--- src/rtl/conversao_pkg.sv ---
// ----------------------------------------------------------------------------
// conversao_pkg
// Shared definitions for the sequential binary-to-BCD converter.
//   NUM_BITS        : width of the binary operand
//   NUM_DIGITOS     : BCD digits presented on the output
//   NUM_DIGITOS_ACC : digits kept internally (one extra to detect overflow)
//   BCD_LIMITE      : largest value representable in NUM_DIGITOS digits
//   estado_t        : converter FSM states
// ----------------------------------------------------------------------------
package conversao_pkg;

    localparam int NUM_BITS        = 16;
    localparam int NUM_DIGITOS     = 4;
    localparam int NUM_DIGITOS_ACC = NUM_DIGITOS + 1;
    localparam int BCD_LIMITE      = 9999;

    typedef enum logic [1:0] {
        IDLE,
        SHIFT,
        DONE
    } estado_t;

endpackage

--- src/rtl/ajuste_bcd.sv ---
// ----------------------------------------------------------------------------
// ajuste_bcd
// Combinational single-digit corrector for the shift-and-add-3 algorithm.
// A digit of 5 or more gets 3 added so that the following left shift carries
// correctly into the next decimal digit. Inputs never exceed 9, so the
// +3 result always fits in 4 bits.
//   i_digito : BCD digit before correction
//   o_digito : corrected digit
// ----------------------------------------------------------------------------
module ajuste_bcd
    import conversao_pkg::*;
(
    input  logic [3:0] i_digito,
    output logic [3:0] o_digito
);

    assign o_digito = (i_digito >= 4'd5) ? (i_digito + 4'd3) : i_digito;

endmodule

--- src/rtl/conversaobin_bcd_seq.sv ---
// ----------------------------------------------------------------------------
// conversaobin_bcd_seq
// Sequential 16-bit binary to packed-BCD converter, one bit per clock, using
// shift-and-add-3. A five-digit accumulator is kept internally so that values
// above 9999 are flagged through erro instead of silently truncated.
//   clock          : system clock, rising edge
//   reset_n        : asynchronous active-low reset
//   start          : conversion request, only honoured in IDLE
//   registradorin  : binary operand, captured on the accepting edge
//   registradorout : packed BCD result {thousands, hundreds, tens, units}
//   erro           : operand exceeded 9999 (valid together with the result)
//   busy           : conversion in progress (SHIFT or DONE)
//   pronto         : one-cycle pulse when registradorout/erro are updated
// ----------------------------------------------------------------------------
module conversaobin_bcd_seq
    import conversao_pkg::*;
#(
    parameter int NUM_BITS    = conversao_pkg::NUM_BITS,
    parameter int NUM_DIGITOS = conversao_pkg::NUM_DIGITOS
) (
    input  logic                     clock,
    input  logic                     reset_n,
    input  logic                     start,
    input  logic [NUM_BITS-1:0]      registradorin,
    output logic [4*NUM_DIGITOS-1:0] registradorout,
    output logic                     erro,
    output logic                     busy,
    output logic                     pronto
);

    localparam int ACC_W = 4 * (NUM_DIGITOS + 1);
    localparam int OUT_W = 4 * NUM_DIGITOS;

    estado_t             r_estado;
    logic [NUM_BITS-1:0] r_deslocamento;
    logic [ACC_W-1:0]    r_acumulador;
    logic [4:0]          r_contador;

    logic [ACC_W-1:0]    w_corrigido;
    logic [ACC_W-1:0]    w_proximoAcc;

    // Every accumulator digit is corrected in parallel from its pre-shift value
    genvar g;
    generate
        for (g = 0; g < NUM_DIGITOS + 1; g++) begin : g_ajuste
            ajuste_bcd u_ajuste (
                .i_digito (r_acumulador[4*g +: 4]),
                .o_digito (w_corrigido[4*g +: 4])
            );
        end
    endgenerate

    // Accumulator after correction and one left shift of {acc, shift register};
    // the MSB of the binary operand enters the units digit
    assign w_proximoAcc = {w_corrigido[ACC_W-2:0], r_deslocamento[NUM_BITS-1]};

    // Converter FSM. The result registers are only written on the edge that
    // performs the last shift, so the outputs never expose partial values and
    // hold the previous result for the whole conversion.
    always_ff @(posedge clock or negedge reset_n) begin
        if (!reset_n) begin
            r_estado       <= IDLE;
            r_deslocamento <= '0;
            r_acumulador   <= '0;
            r_contador     <= '0;
            registradorout <= '0;
            erro           <= 1'b0;
            busy           <= 1'b0;
            pronto         <= 1'b0;
        end else begin
            case (r_estado)
                IDLE: begin
                    pronto <= 1'b0;
                    if (start) begin
                        r_deslocamento <= registradorin;
                        r_acumulador   <= '0;
                        r_contador     <= '0;
                        busy           <= 1'b1;
                        r_estado       <= SHIFT;
                    end
                end

                SHIFT: begin
                    r_acumulador   <= w_proximoAcc;
                    r_deslocamento <= {r_deslocamento[NUM_BITS-2:0], 1'b0};
                    r_contador     <= r_contador + 5'd1;
                    // Counter still shows the shift count before this edge
                    if (r_contador == 5'(NUM_BITS - 1)) begin
                        registradorout <= w_proximoAcc[OUT_W-1:0];
                        erro           <= |w_proximoAcc[ACC_W-1:OUT_W];
                        pronto         <= 1'b1;
                        r_estado       <= DONE;
                    end
                end

                DONE: begin
                    pronto   <= 1'b0;
                    busy     <= 1'b0;
                    r_estado <= IDLE;
                end

                default: begin
                    pronto   <= 1'b0;
                    busy     <= 1'b0;
                    r_estado <= IDLE;
                end
            endcase
        end
    end

endmodule

--- config.mk ---
export PLATFORM = asap7
export DESIGN_NAME = conversaobin_bcd_seq
export DESIGN_NICKNAME = d
export VERILOG_FILES = /design/src/rtl/conversao_pkg.sv /design/src/rtl/ajuste_bcd.sv /design/src/rtl/conversaobin_bcd_seq.sv
export SDC_FILE = /design/constraint.sdc
export NUM_CORES = 1
export LEC_CHECK = 0
export BUFFER_PORTS_ARGS = -buffer_cell BUFx3_ASAP7_75t_R
export CORE_UTILIZATION = 45
export CORNER = BC
export DETAILED_ROUTE_END_ITERATION = 8
export PLACE_DENSITY = 0.66
export REMOVE_ABC_BUFFERS = 1
export SLEW_MARGIN = 20
export SYNTH_ARGS = -nofsm -noshare
export SYNTH_HDL_FRONTEND = slang
export SYNTH_SLANG_ARGS = --single-unit
--- constraint.sdc ---
# times in ps, capacitances in fF
create_clock -name clock -period 186 [get_ports clock]
set_clock_uncertainty 10 [all_clocks]
set_input_delay 9.3 -clock clock [delete_from_list [all_inputs] [get_ports clock]]
set_output_delay 9.3 -clock clock [all_outputs]
set_load 0.5 [all_outputs]
==> results of run 1 <==
-- final timing paths --
kind                       cells past startpoint  slack [ps]                              to                           from
max in group asynchronous                      5         122    r_acumulador[17]$_DFFE_PN0P_                        reset_n
min                                            6           2   r_deslocamento[9]$_DFFE_PN0P_               registradorin[9]
min in group asynchronous                      6           8   registradorout[2]$_DFFE_PN0P_                        reset_n
max                                            5        0.03  registradorout[15]$_DFFE_PN0P_      r_contador[3]$_DFFE_PN0P_
max reg2reg                                    5        0.03  registradorout[15]$_DFFE_PN0P_      r_contador[3]$_DFFE_PN0P_
min reg2reg                                    1          29   r_deslocamento[3]$_DFFE_PN0P_  r_deslocamento[3]$_DFFE_PN0P_
-- final cells by class --
class | instances | area [um2]
Clock buffer | 13 | 1.15
Clock inverter | 1 | 0.0729
Fill cell | 552 | 40.7
Inverter | 57 | 2.52
Multi-Input combinational cell | 187 | 19.9
Sequential cell | 62 | 23.5
Tap cell | 74 | 2.16
Tie cell | 62 | 2.71
Timing Repair Buffer | 117 | 9.80
-- state kept, by name, indices dropped and copies added, names as in the netlist --
| register | count |
|---|---|
| r_deslocamento | 16 |
| erro | 1 |
| r_estado | 2 |
| busy | 1 |
| r_contador | 5 |
| pronto | 1 |
| registradorout | 16 |
| r_acumulador | 20 |
-- worst register-to-register path: cells and delay by family, from the launching register on --
family	cells	stage delay, ps
AND/OR/NAND/NOR	2	69
flip-flops	1	46
buffers and inverters	2	40
AO/OA/AOI/OAI	1	8
-- routing by layer --
layer / global-route usage / up-vias / routed length (um)
M4: 0.0286 / 29 / 81
M2: 0.176 / 2027 / 347
M5: 0.0232 / 0 / 26
M1: - / 1383 / -
M3: 0.156 / 175 / 464
M7: 0 / - / 0
M6: 0 / 0 / 0
-- kinds of logic (layout without fill, tap and decap cells) --
| logic type | count (synthesis) | after routing | share of synthesized area |
|---|---|---|---|
| buffers and inverters | 80 | 188 | 0.0965 |
| AO/OA/AOI/OAI | 119 | 119 | 0.274 |
| XOR/XNOR | 5 | 5 | 0.0167 |
| AND/OR/NAND/NOR | 63 | 63 | 0.123 |
| other | 1 | 62 | 0.000910 |
| flip-flops | 62 | 62 | 0.489 |
-- repair_timing --
item                                   in CTS  in global routing
pin swaps                                   1                  1
setup buffers                               4                  1
gates cloned                                0                  0
hold buffers                               41                 11
gates resized for setup                     1                  0
setup endpoints to repair                  15                 12
endpoints found under the hold margin      55                 11
-- where the power goes --
group	internal [mW]	switching, mW	total (mW)	leakage (nW)
Combinational	0.957	0.784	1.74	22.3
Sequential	0.837	0.243	1.08	7.06
Clock	0.128	0.172	0.301	0.832
Total	1.92	1.20	3.12	30.1
-- layout by cell type, fill, tap and decap left out --
cell          n
AND2x2        9
AND2x4        4
AND3x1        7
AND4x1        2
AO21x1       30
AO21x2        2
AO32x1        7
AOI21x1      28
BUFx2        63
BUFx3        59
BUFx4f        1
BUFx6f        5
BUFx8         2
DFFASRHQNx1  62
INVx1        56
INVx3         2
NAND2x1      12
NOR2x1        6
NOR3x1        1
OA211x2      21
OA21x2       13
OAI21x1       5
OAI22x1      13
OR2x2         1
OR3x1        18
OR4x1         2
OR4x2         1
TIEHIx1      62
XNOR2x2       5
-- metrics by stage --
stage / std cells / utilization / instance area [um2] / total power, mW / hold WS, ps
2_1_floorplan: 368 / - / 48.6 / 2.42 / -17.6
3_3_place_gp: 502 / 0.549 / 56.3 / 2.77 / 12.2
3_5_place_dp: 502 / 0.549 / 56.3 / 2.80 / 12.5
4_1_cts: 561 / 0.594 / 60.9 / 3.12 / 0.0904
5_1_grt: 573 / 0.603 / 61.8 / 3.25 / -0.617
6_report: 573 / 0.603 / 61.8 / 3.12 / 2.13
==> impl_metrics.prom, run 1 <==
# TYPE chip_impl_metric gauge
chip_impl_metric{name="grt_use_total",unit=""} 0.0780
chip_impl_metric{name="maxCapViolations",unit=""} 0
chip_impl_metric{name="sum_of_buffers_and_inverters_on_the_critical_path",unit=""} 2
chip_impl_info{name="cts_tree",value="done"} 1
chip_impl_metric{name="mappedNetlistArea",unit="um2"} 48.1
chip_impl_info{name="clock-root-buffer",value="BUFx2"} 1
chip_impl_metric{name="yosys_register_bits",unit=""} 62
chip_impl_info{name="critical-path-slowest-cell",value="DFFASRHQNx1"} 1
chip_impl_info{name="area_leader_netlist",value="DFFASRHQNx1"} 1
chip_impl_metric{name="crit_path_max_fanout",unit=""} 11
chip_impl_info{name="grt_setup_unrepaired",value="true"} 1
chip_impl_metric{name="final.period_utilization",unit=""} 1.00
chip_impl_info{name="postSynth.topFlopCell",value="DFFASRHQNx1"} 1
chip_impl_metric{name="global_route_wire_length_before_repair",unit="um"} 1540
chip_impl_metric{name="detail-route-antenna-nets",unit=""} 0
chip_impl_metric{name="worst_ir_drop_vdd",unit="uV"} 14800
chip_impl_metric{name="first_pass_drt_iterations",unit=""} 4
chip_impl_info{name="outcome",value="complete, no violations"} 1
chip_impl_metric{name="number_of_global_route_vias_before_repair",unit=""} 3331
chip_impl_metric{name="crit_required",unit="ps"} 207
chip_impl_info{name="critical_path_capture_point_type",value="flop"} 1
chip_impl_metric{name="grt_max_degree",unit=""} 35
chip_impl_metric{name="synth_async_sr_flop_share",unit=""} 1.00
chip_impl_metric{name="finalHoldViolCount",unit=""} 0
chip_impl_info{name="post_synth_most_frequent_cells",value="DFFASRHQNx1, INVx1, AO21x1"} 1
chip_impl_metric{name="area_growth_syn_to_layout",unit="%"} 28.6
chip_impl_info{name="critical_path.top_delay_family",value="simple AND/OR/NAND/NOR gates"} 1
chip_impl_metric{name="wl",unit="um"} 919
chip_impl_metric{name="cts_buffers",unit=""} 9
chip_impl_metric{name="power_per_cell_area",unit="nW/um2"} 50500
chip_impl_metric{name="design.core.area",unit="um2"} 102
chip_impl_metric{name="synthDominantCellAreaShare",unit=""} 0.489
chip_impl_metric{name="finalWorstSetupSlack",unit="ps"} 0.0294
chip_impl_metric{name="boundaryPins",unit=""} 38
chip_impl_metric{name="yosysSeqAreaShare",unit=""} 0.489
chip_impl_metric{name="worst-slew-pin-transition",unit="ps"} 112
chip_impl_info{name="worstSetupPathType",value="reg -> reg"} 1
chip_impl_info{name="worstHoldPathType",value="in -> reg"} 1
chip_impl_metric{name="routed_wl_per_cell",unit="um"} 1.60
chip_impl_metric{name="clk-insertion-delay-late",unit="ps"} 45
chip_impl_metric{name="slew_violations",unit=""} 0
chip_impl_metric{name="viasPerCell",unit=""} 6.31
chip_impl_metric{name="max_freq",unit="MHz"} 5380
chip_impl_metric{name="post_synth_inst_count",unit=""} 330
chip_impl_metric{name="clock_path_buffers",unit=""} 2
chip_impl_metric{name="final_net_count",unit=""} 515
chip_impl_metric{name="detailed_place_hpwl",unit="um"} 623
chip_impl_metric{name="floorplan.die.width",unit="um"} 12.3
chip_impl_metric{name="starting_utilization_of_the_core_area",unit=""} 0.469
chip_impl_info{name="startpoint_type",value="flop"} 1
chip_impl_metric{name="cts_max_level",unit=""} 3
chip_impl_metric{name="final_gp_congestion",unit=""} 0.525
chip_impl_info{name="most_numerous_cell_in_the_yosys_netlist",value="DFFASRHQNx1"} 1
chip_impl_metric{name="unique_cell_type_count_in_the_yosys_netlist",unit=""} 28
chip_impl_metric{name="place_worst_setup_slack",unit="ps"} -2.38
chip_impl_metric{name="fp-row-count",unit=""} 37
chip_impl_metric{name="postSynthAreaPerCell",unit="um2"} 0.146
chip_impl_metric{name="dieHeight",unit="um"} 12.3
chip_impl_metric{name="worstPathArrival",unit="ps"} 207
chip_impl_metric{name="minimum_period_implied_by_the_final_worst_setup_slack",unit="ps"} 186
chip_impl_metric{name="reg_clk_slew_reported_paths",unit="ps"} 22
chip_impl_metric{name="finalSetupViolCount",unit=""} 0
chip_impl_info{name="crit_path_cell_trace",value="OR4x1 > OR4x2 > BUFx6f > BUFx3 > AOI21x1"} 1
chip_impl_metric{name="detailedRoute.firstIterationViolations",unit=""} 122
chip_impl_metric{name="dieArea",unit="um2"} 152
chip_impl_metric{name="cts.sink_count",unit=""} 62
chip_impl_metric{name="grt_overflow_total",unit=""} 0
chip_impl_info{name="post_synth_main_area_contributors",value="DFFASRHQNx1, AOI21x1, AO21x1"} 1
chip_impl_metric{name="worst_slew_margin_rel",unit=""} 0.650
chip_impl_metric{name="yosys_warnings",unit=""} 1
chip_impl_metric{name="p_leak",unit="nW"} 30.1
chip_impl_metric{name="route.detailed.drc",unit=""} 0
chip_impl_metric{name="antenna_diodes",unit=""} 0
chip_impl_metric{name="largest_stage_delay_on_the_critical_path",unit="ps"} 46
chip_impl_metric{name="io_buffers",unit=""} 37
chip_impl_metric{name="timing.setup.tns",unit="ps"} 0
chip_impl_metric{name="route.vias.total",unit=""} 3614
chip_impl_metric{name="layout-drive-gt1-share",unit=""} 0.377
No activity file was read; power rests on OpenSTA's default activity.
==> run 2, diff against run 1 <==
- CORE_UTILIZATION: 45 -> 53
- PLACE_DENSITY: 0.66 -> 0.75
- SYNTH_HIERARCHICAL: unset -> 1
- SYNTH_MINIMUM_KEEP_SIZE: unset -> 0
==> run 2 against run 1 <==
Effect of this change:
- the run now ends with negative setup slack unresolved
- cell area decreased by 3.9%
- worst hold slack got worse by 0.29 ps
- flip-flop and latch count unchanged
- core utilization increased by 8.6 points
- routed wire length decreased by 7.0%
- cell count decreased by 3.7%
- synthesized area decreased by 1.7%
- setup slack got worse by 1.4 ps
- global-route usage increased by 0.48 points
- critical path depth unchanged
==> impl_metrics.prom, run 2 <==
# TYPE chip_impl_metric gauge
chip_impl_metric{name="maxCapViolations",unit=""} 0
chip_impl_metric{name="crit_required",unit="ps"} 207
chip_impl_metric{name="antenna_diodes",unit=""} 0
chip_impl_metric{name="largest_register_ffs",unit=""} 20
chip_impl_metric{name="mappedNetlistArea",unit="um2"} 47.3
chip_impl_metric{name="worst_slew_margin_rel",unit=""} 0.359
chip_impl_metric{name="wl",unit="um"} 855
chip_impl_metric{name="wire_length_on_m3",unit="um"} 447
chip_impl_metric{name="floorplan.die.width",unit="um"} 11.4
chip_impl_metric{name="clk-insertion-delay-late",unit="ps"} 44
chip_impl_metric{name="io_buffers",unit=""} 37
chip_impl_metric{name="route.layer.m2.wl",unit="um"} 296
chip_impl_metric{name="postLayoutCoreUtil",unit=""} 0.689
chip_impl_metric{name="place_worst_setup_slack",unit="ps"} -3.79
chip_impl_info{name="critical_path_capture_point_type",value="flop"} 1
chip_impl_metric{name="area_growth_syn_to_layout",unit="%"} 25.7
chip_impl_info{name="crit_path_cell_trace",value="OR4x1 > OR4x2 > BUFx6f > NAND2x1 > OA21x2"} 1
chip_impl_info{name="critical-path-slowest-cell",value="DFFASRHQNx1"} 1
chip_impl_metric{name="route.vias.total",unit=""} 3509
chip_impl_metric{name="crit_path_max_fanout",unit=""} 11
chip_impl_metric{name="worst_ir_drop_vdd",unit="uV"} 11900
chip_impl_metric{name="detail-route-antenna-nets",unit=""} 0
chip_impl_info{name="outcome",value="finished with violations"} 1
chip_impl_metric{name="worst-slew-pin-transition",unit="ps"} 205
chip_impl_metric{name="post_synth_inst_count",unit=""} 335
chip_impl_metric{name="fp-row-count",unit=""} 34
chip_impl_metric{name="clock_path_buffers",unit=""} 2
chip_impl_metric{name="dpl_cell_area",unit="um2"} 54.9
chip_impl_metric{name="starting_utilization_of_the_core_area",unit=""} 0.548
chip_impl_info{name="cts_tree",value="done"} 1
chip_impl_metric{name="design.core.area",unit="um2"} 86.3
chip_impl_metric{name="finalSetupViolCount",unit=""} 3
chip_impl_metric{name="reg_clk_slew_reported_paths",unit="ps"} 21
chip_impl_metric{name="whs_path_depth",unit=""} 5
chip_impl_info{name="clock-root-buffer",value="BUFx2"} 1
chip_impl_metric{name="max_freq",unit="MHz"} 5340
chip_impl_metric{name="final.hold.worst_slack",unit="ps"} 1.84
chip_impl_info{name="layout_common_cells",value="INVx1, DFFASRHQNx1, TIEHIx1"} 1
chip_impl_metric{name="dieArea",unit="um2"} 131
chip_impl_info{name="failing_checks",value="negative setup slack"} 1
chip_impl_info{name="startpoint_type",value="flop"} 1
chip_impl_metric{name="worstPathArrival",unit="ps"} 208
chip_impl_metric{name="yosys_warnings",unit=""} 37
chip_impl_metric{name="minimum_period_implied_by_the_final_worst_setup_slack",unit="ps"} 187
chip_impl_metric{name="grt_overflow_total",unit=""} 0
chip_impl_metric{name="finalHoldViolCount",unit=""} 0
chip_impl_metric{name="final.period_utilization",unit=""} 1.01
chip_impl_info{name="largest-register",value="r_acumulador"} 1
chip_impl_info{name="layout_commonest_cell",value="INVx1"} 1
chip_impl_metric{name="layout-drive-gt1-share",unit=""} 0.376
chip_impl_metric{name="largest_stage_delay_on_the_critical_path",unit="ps"} 45
chip_impl_metric{name="slew_violations",unit=""} 0
chip_impl_metric{name="reg2reg_depth",unit=""} 5
chip_impl_metric{name="detailed_place_hpwl",unit="um"} 572
chip_impl_metric{name="grt_max_degree",unit=""} 63
chip_impl_metric{name="finish.instance_area",unit="um2"} 59.4
chip_impl_info{name="top_registers",value="r_acumulador x20, r_deslocamento x16, registradorout x16"} 1
chip_impl_metric{name="final_gp_congestion",unit=""} 0.537
chip_impl_info{name="worstHoldPathType",value="in -> reg"} 1
chip_impl_metric{name="fillers",unit=""} 478
chip_impl_metric{name="global_route_wire_length_before_repair",unit="um"} 1450
chip_impl_metric{name="cts_max_level",unit=""} 3
chip_impl_info{name="worstSetupPathType",value="reg -> reg"} 1
chip_impl_metric{name="finalWorstSetupSlack",unit="ps"} -1.37
chip_impl_info{name="grt_setup_unrepaired",value="true"} 1
chip_impl_metric{name="viasPerCell",unit=""} 6.36
chip_impl_metric{name="postSynthAreaPerCell",unit="um2"} 0.141
chip_impl_metric{name="route.detailed.drc",unit=""} 0
chip_impl_metric{name="dieHeight",unit="um"} 11.4
chip_impl_metric{name="p_leak",unit="nW"} 28.0
chip_impl_metric{name="m4_wirelength",unit="um"} 69
chip_impl_metric{name="cts.sink_count",unit=""} 62
chip_impl_metric{name="power_per_cell_area",unit="nW/um2"} 47900
chip_impl_metric{name="routed_wl_per_cell",unit="um"} 1.55
chip_impl_metric{name="number_of_global_route_vias_before_repair",unit=""} 3342
chip_impl_metric{name="final_net_count",unit=""} 500
chip_impl_metric{name="boundaryPins",unit=""} 38
chip_impl_metric{name="cts_buffers",unit=""} 9
chip_impl_metric{name="grt_use_total",unit=""} 0.0828
chip_impl_metric{name="detailedRoute.firstIterationViolations",unit=""} 58
chip_impl_metric{name="first_pass_drt_iterations",unit=""} 3
[run 2: cell count changes in the layout (fill, tap and decap cells not counted), moves of 11 or more]
cell     delta
OR3x1      -13
OAI22x1    -13
BUFx2      -13
AO32x1     +14
INVx1      +11
NOR2x1     +16
AO21x2     +11
AOI21x1    -16
[run 2: layout make-up]
type	count	area, um2	area share
sequential	62	23.5	0.396
multi-input combinational	181	18.8	0.316
timing repair buffer	92	7.64	0.129
inverter	73	3.31	0.0557
tie	62	2.71	0.0457
tap	68	1.98	0.0334
clock buffer	14	1.49	0.0250
[run 2: where the power goes]
group          switching, mW  total [mW]  internal (mW)
clock                  0.167       0.345          0.179
sequential            0.0983       0.901          0.802
combinational          0.751        1.60          0.850
total                   1.02        2.85           1.83
[run 2: stage by stage]
stage | power [mW] | setup TNS [ps] | std cells
global route | 2.95 | -57.2 | 552
finish | 2.85 | -1.71 | 552
global placement | 2.44 | 0 | 497
detailed placement | 2.47 | -15.8 | 497
floorplan | 2.16 | -6946 | 378
CTS | 2.84 | -0.887 | 544
[run 2: path summary, 6_finish.rpt]
path                                               start                             end  slack [ps]
max in group asynchronous                        reset_n     r_acumulador[7]$_DFFE_PN0P_         107
setup / recovery               r_contador[3]$_DFFE_PN0P_   registradorout[0]$_DFFE_PN0P_          -1
setup reg to reg               r_contador[3]$_DFFE_PN0P_   registradorout[0]$_DFFE_PN0P_          -1
min in group asynchronous                        reset_n   r_deslocamento[9]$_DFFE_PN0P_          16
hold reg to reg            r_deslocamento[5]$_DFFE_PN0P_   r_deslocamento[5]$_DFFE_PN0P_          30
hold / removal                         registradorin[15]  r_deslocamento[15]$_DFFE_PN0P_           2
[run 2: timing repair]
action                     in CTS  in global routing
pin swaps                       1                  0
setup buffers                   0                  1
cloned                          0                  0
hold buffers                   33                  7
hold endpoints to repair       81                  7
resized for setup               1                  0
setup endpoints to repair      18                 22
[run 2: per-layer routing]
metal,vias up,global-route usage,share of wire
M7,-,0,0
M6,0,0,0
M5,0,0.0339,0.049
M4,41,0.0177,0.081
M3,194,0.178,0.52
M2,1924,0.174,0.35
M1,1350,-,-
[run 2: worst max-delay path, delay by kind of cell (launching register included)]
family / cells / cell delay [ps]
AOI/OAI and AO/OA: 1 / 17
and+or+nand+nor: 3 / 81
buffers and inverters: 1 / 20
DFF: 1 / 45
==> run 3, diff against run 2 <==
- ABC_AREA: unset -> 1
- CORE_UTILIZATION: 53 -> 54
- PLACE_DENSITY: 0.75 -> 0.76
==> run 3 against run 2 <==
Effect of this change:
- the flow now finishes without violations
- die area rose by 9.9%
- first-iteration DRC count is 34% higher
- sequential share of layout area decreased by 5.3 points
- clock power rose by 12%
- worst hold slack improved by 5.5 ps
- sequential power increased by 10%
- critical path type unchanged
- largest power group unchanged
==> impl_metrics.prom, run 3 <==
# TYPE chip_impl_metric gauge
chip_impl_info{name="min-delay-start",value="start"} 1
chip_impl_metric{name="worst_ir_drop_vdd",unit="uV"} 14700
chip_impl_metric{name="power_per_cell_area",unit="nW/um2"} 48700
chip_impl_info{name="clock-root-buffer",value="BUFx2"} 1
chip_impl_info{name="startpoint_type",value="flop"} 1
chip_impl_metric{name="design.core.area",unit="um2"} 96.6
chip_impl_metric{name="starting_utilization_of_the_core_area",unit=""} 0.559
chip_impl_metric{name="post_synth_inst_count",unit=""} 355
chip_impl_metric{name="grt_max_degree",unit=""} 63
chip_impl_metric{name="area_growth_syn_to_layout",unit="%"} 27.1
chip_impl_metric{name="antenna_diodes",unit=""} 0
chip_impl_metric{name="slew_violations",unit=""} 0
chip_impl_metric{name="cts.sink_count",unit=""} 62
chip_impl_metric{name="worst_slew_margin_rel",unit=""} 0.334
chip_impl_info{name="reg_to_reg_critical_path_endpoint",value="r_deslocamento[1]$_DFFE_PN0P_"} 1
chip_impl_metric{name="final.period_utilization",unit=""} 0.959
chip_impl_metric{name="dieHeight",unit="um"} 12.0
chip_impl_metric{name="worst-slew-pin-transition",unit="ps"} 213
chip_impl_metric{name="finalWorstSetupSlack",unit="ps"} 7.63
chip_impl_metric{name="detailedRoute.firstIterationViolations",unit=""} 78
chip_impl_metric{name="mappedNetlistArea",unit="um2"} 54.0
chip_impl_info{name="outcome",value="complete, no violations"} 1
chip_impl_metric{name="io_buffers",unit=""} 37
chip_impl_metric{name="finalHoldViolCount",unit=""} 0
chip_impl_metric{name="final_gp_congestion",unit=""} 0.518
chip_impl_metric{name="worstPathArrival",unit="ps"} 203
chip_impl_metric{name="wl",unit="um"} 968
chip_impl_metric{name="route.vias.total",unit=""} 3751
chip_impl_metric{name="viasPerCell",unit=""} 6.17
chip_impl_metric{name="dieArea",unit="um2"} 144
chip_impl_metric{name="global_route_wire_length_before_repair",unit="um"} 1650
chip_impl_metric{name="yosys_warnings",unit=""} 37
chip_impl_metric{name="clk-insertion-delay-late",unit="ps"} 46
chip_impl_info{name="critical-path-slowest-cell",value="DFFASRHQNx1"} 1
chip_impl_info{name="crit_path_cell_trace",value="BUFx3 > OAI21x1 > BUFx6f > AOI21x1 > AOI22x1 > BUFx2"} 1
chip_impl_info{name="grt_setup_unrepaired",value="false"} 1
chip_impl_info{name="largest-register",value="r_acumulador"} 1
chip_impl_metric{name="grt_overflow_total",unit=""} 0
chip_impl_metric{name="route.detailed.drc",unit=""} 0
chip_impl_metric{name="floorplan.die.width",unit="um"} 12.0
chip_impl_metric{name="max_freq",unit="MHz"} 5610
chip_impl_metric{name="finalSetupViolCount",unit=""} 0
chip_impl_info{name="layout_commonest_cell",value="BUFx2"} 1
chip_impl_metric{name="final_net_count",unit=""} 550
chip_impl_metric{name="p_leak",unit="nW"} 31.2
chip_impl_metric{name="layoutNonFillerInstCount",unit=""} 608
chip_impl_metric{name="fillers",unit=""} 444
chip_impl_metric{name="fp-row-count",unit=""} 36
chip_impl_info{name="layout_common_cells",value="BUFx2, INVx1, DFFASRHQNx1, TIEHIx1, BUFx3"} 1
chip_impl_info{name="worstHoldPathType",value="in -> reg"} 1
chip_impl_metric{name="boundaryPins",unit=""} 38
chip_impl_metric{name="reg_clk_slew_reported_paths",unit="ps"} 27
chip_impl_metric{name="whs_path_depth",unit=""} 5
chip_impl_metric{name="detailed_place_hpwl",unit="um"} 601
chip_impl_metric{name="sum_of_buffers_and_inverters_on_the_critical_path",unit=""} 3
chip_impl_metric{name="cts_buffers",unit=""} 9
chip_impl_metric{name="minimum_period_implied_by_the_final_worst_setup_slack",unit="ps"} 178
chip_impl_metric{name="reg2reg_slack",unit="ps"} 8
chip_impl_metric{name="placed_cells",unit=""} 523
chip_impl_info{name="startpoint",value="r_estado[1]$_DFFE_PN0P_"} 1
chip_impl_metric{name="cts_max_level",unit=""} 3
chip_impl_info{name="r2r-start",value="r_estado[1]$_DFFE_PN0P_"} 1
chip_impl_metric{name="layout-drive-gt1-share",unit=""} 0.328
chip_impl_info{name="top_registers",value="r_acumulador x20, r_deslocamento x16, registradorout x16"} 1
chip_impl_metric{name="crit_path_max_fanout",unit=""} 13
chip_impl_metric{name="reg2reg_depth",unit=""} 6
chip_impl_metric{name="first_pass_drt_iterations",unit=""} 3
chip_impl_metric{name="largest_register_ffs",unit=""} 20
chip_impl_info{name="worstSetupPathType",value="reg -> reg"} 1
chip_impl_metric{name="grt_use_total",unit=""} 0.0852
chip_impl_metric{name="fin_total_pwr",unit="mW"} 3.34
chip_impl_info{name="cts_tree",value="done"} 1
chip_impl_metric{name="postSynthAreaPerCell",unit="um2"} 0.152
chip_impl_info{name="critical_path.top_delay_family",value="buffers and inverters"} 1
chip_impl_metric{name="maxCapViolations",unit=""} 0
chip_impl_metric{name="largest_stage_delay_on_the_critical_path",unit="ps"} 46
chip_impl_metric{name="detail-route-antenna-nets",unit=""} 0
chip_impl_metric{name="final.hold.worst_slack",unit="ps"} 7.35
chip_impl_metric{name="ff_latch_area",unit="um2"} 23.5
chip_impl_metric{name="routed_wl_per_cell",unit="um"} 1.59
chip_impl_metric{name="number_of_global_route_vias_before_repair",unit=""} 3663
chip_impl_metric{name="place_worst_setup_slack",unit="ps"} 11.5
chip_impl_info{name="critical_path_capture_point_type",value="flop"} 1
chip_impl_metric{name="crit_required",unit="ps"} 211
chip_impl_metric{name="multi_input_combinational_cell_area",unit="um2"} 24.7
chip_impl_metric{name="clock_path_buffers",unit=""} 2
chip_impl_info{name="min_to",value="busy$_DFFE_PN0P_"} 1
## run 3: layer usage
layer,vias up,GRT usage,wire (um)
M7,-,0,0
M6,0,0,0
M5,0,0.0238,22
M4,31,0.0206,77
M3,195,0.183,515
M2,2085,0.186,353
M1,1440,-,-
## run 3: cell type report
| class | count | area share |
|---|---|---|
| clock buffers | 13 | 0.0208 |
| repair buffers | 125 | 0.153 |
| tie cells | 62 | 0.0395 |
| multi-input cells | 195 | 0.360 |
| clock inverters | 3 | 0.00404 |
| flip-flops and latches | 62 | 0.343 |
| inverters | 76 | 0.0489 |
| well taps | 72 | 0.0306 |
## run 3: per-stage QoR
step,utilization,setup TNS [ps],area (um2)
after floorplan,-,-3811,54.3
after global placement,0.638,0,61.7
after detailed placement,0.638,0,61.7
after CTS,0.707,0,68.3
after global routing,0.710,0,68.6
final,0.710,0,68.6
## run 3: tightest hold or removal path, cell delays in order
cell and delay [ps]:
BUFx2 10, BUFx3 12, AND3x1 13, BUFx3 18
AO21x1 15
## run 3: repair_timing
action	CTS	global route
hold buffers	68	0
hold endpoints to repair	84	0
gates resized for setup	0	5
setup buffers	0	1
endpoints found under the setup margin	0	6
## run 3: worst max path at each step
stage | slack (ps) | cells past startpoint | end
4_1_cts | 6 | 6 | r_deslocamento[4]$_DFFE_PN0P_
3_3_place_gp | 15 | 8 | erro$_DFFE_PN0P_
2_1_floorplan | -103 | 5 | registradorout[10]$_DFFE_PN0P_
3_5_place_dp | 12 | 8 | erro$_DFFE_PN0P_
6_report | 8 | 6 | r_deslocamento[1]$_DFFE_PN0P_
5_1_grt | 2 | 8 | erro$_DFFE_PN0P_
## run 3: power by group
group / internal (mW) / switching [mW]
combinational: 0.854 / 1.11
sequential: 0.866 / 0.128
clock: 0.191 / 0.197
total: 1.91 / 1.43
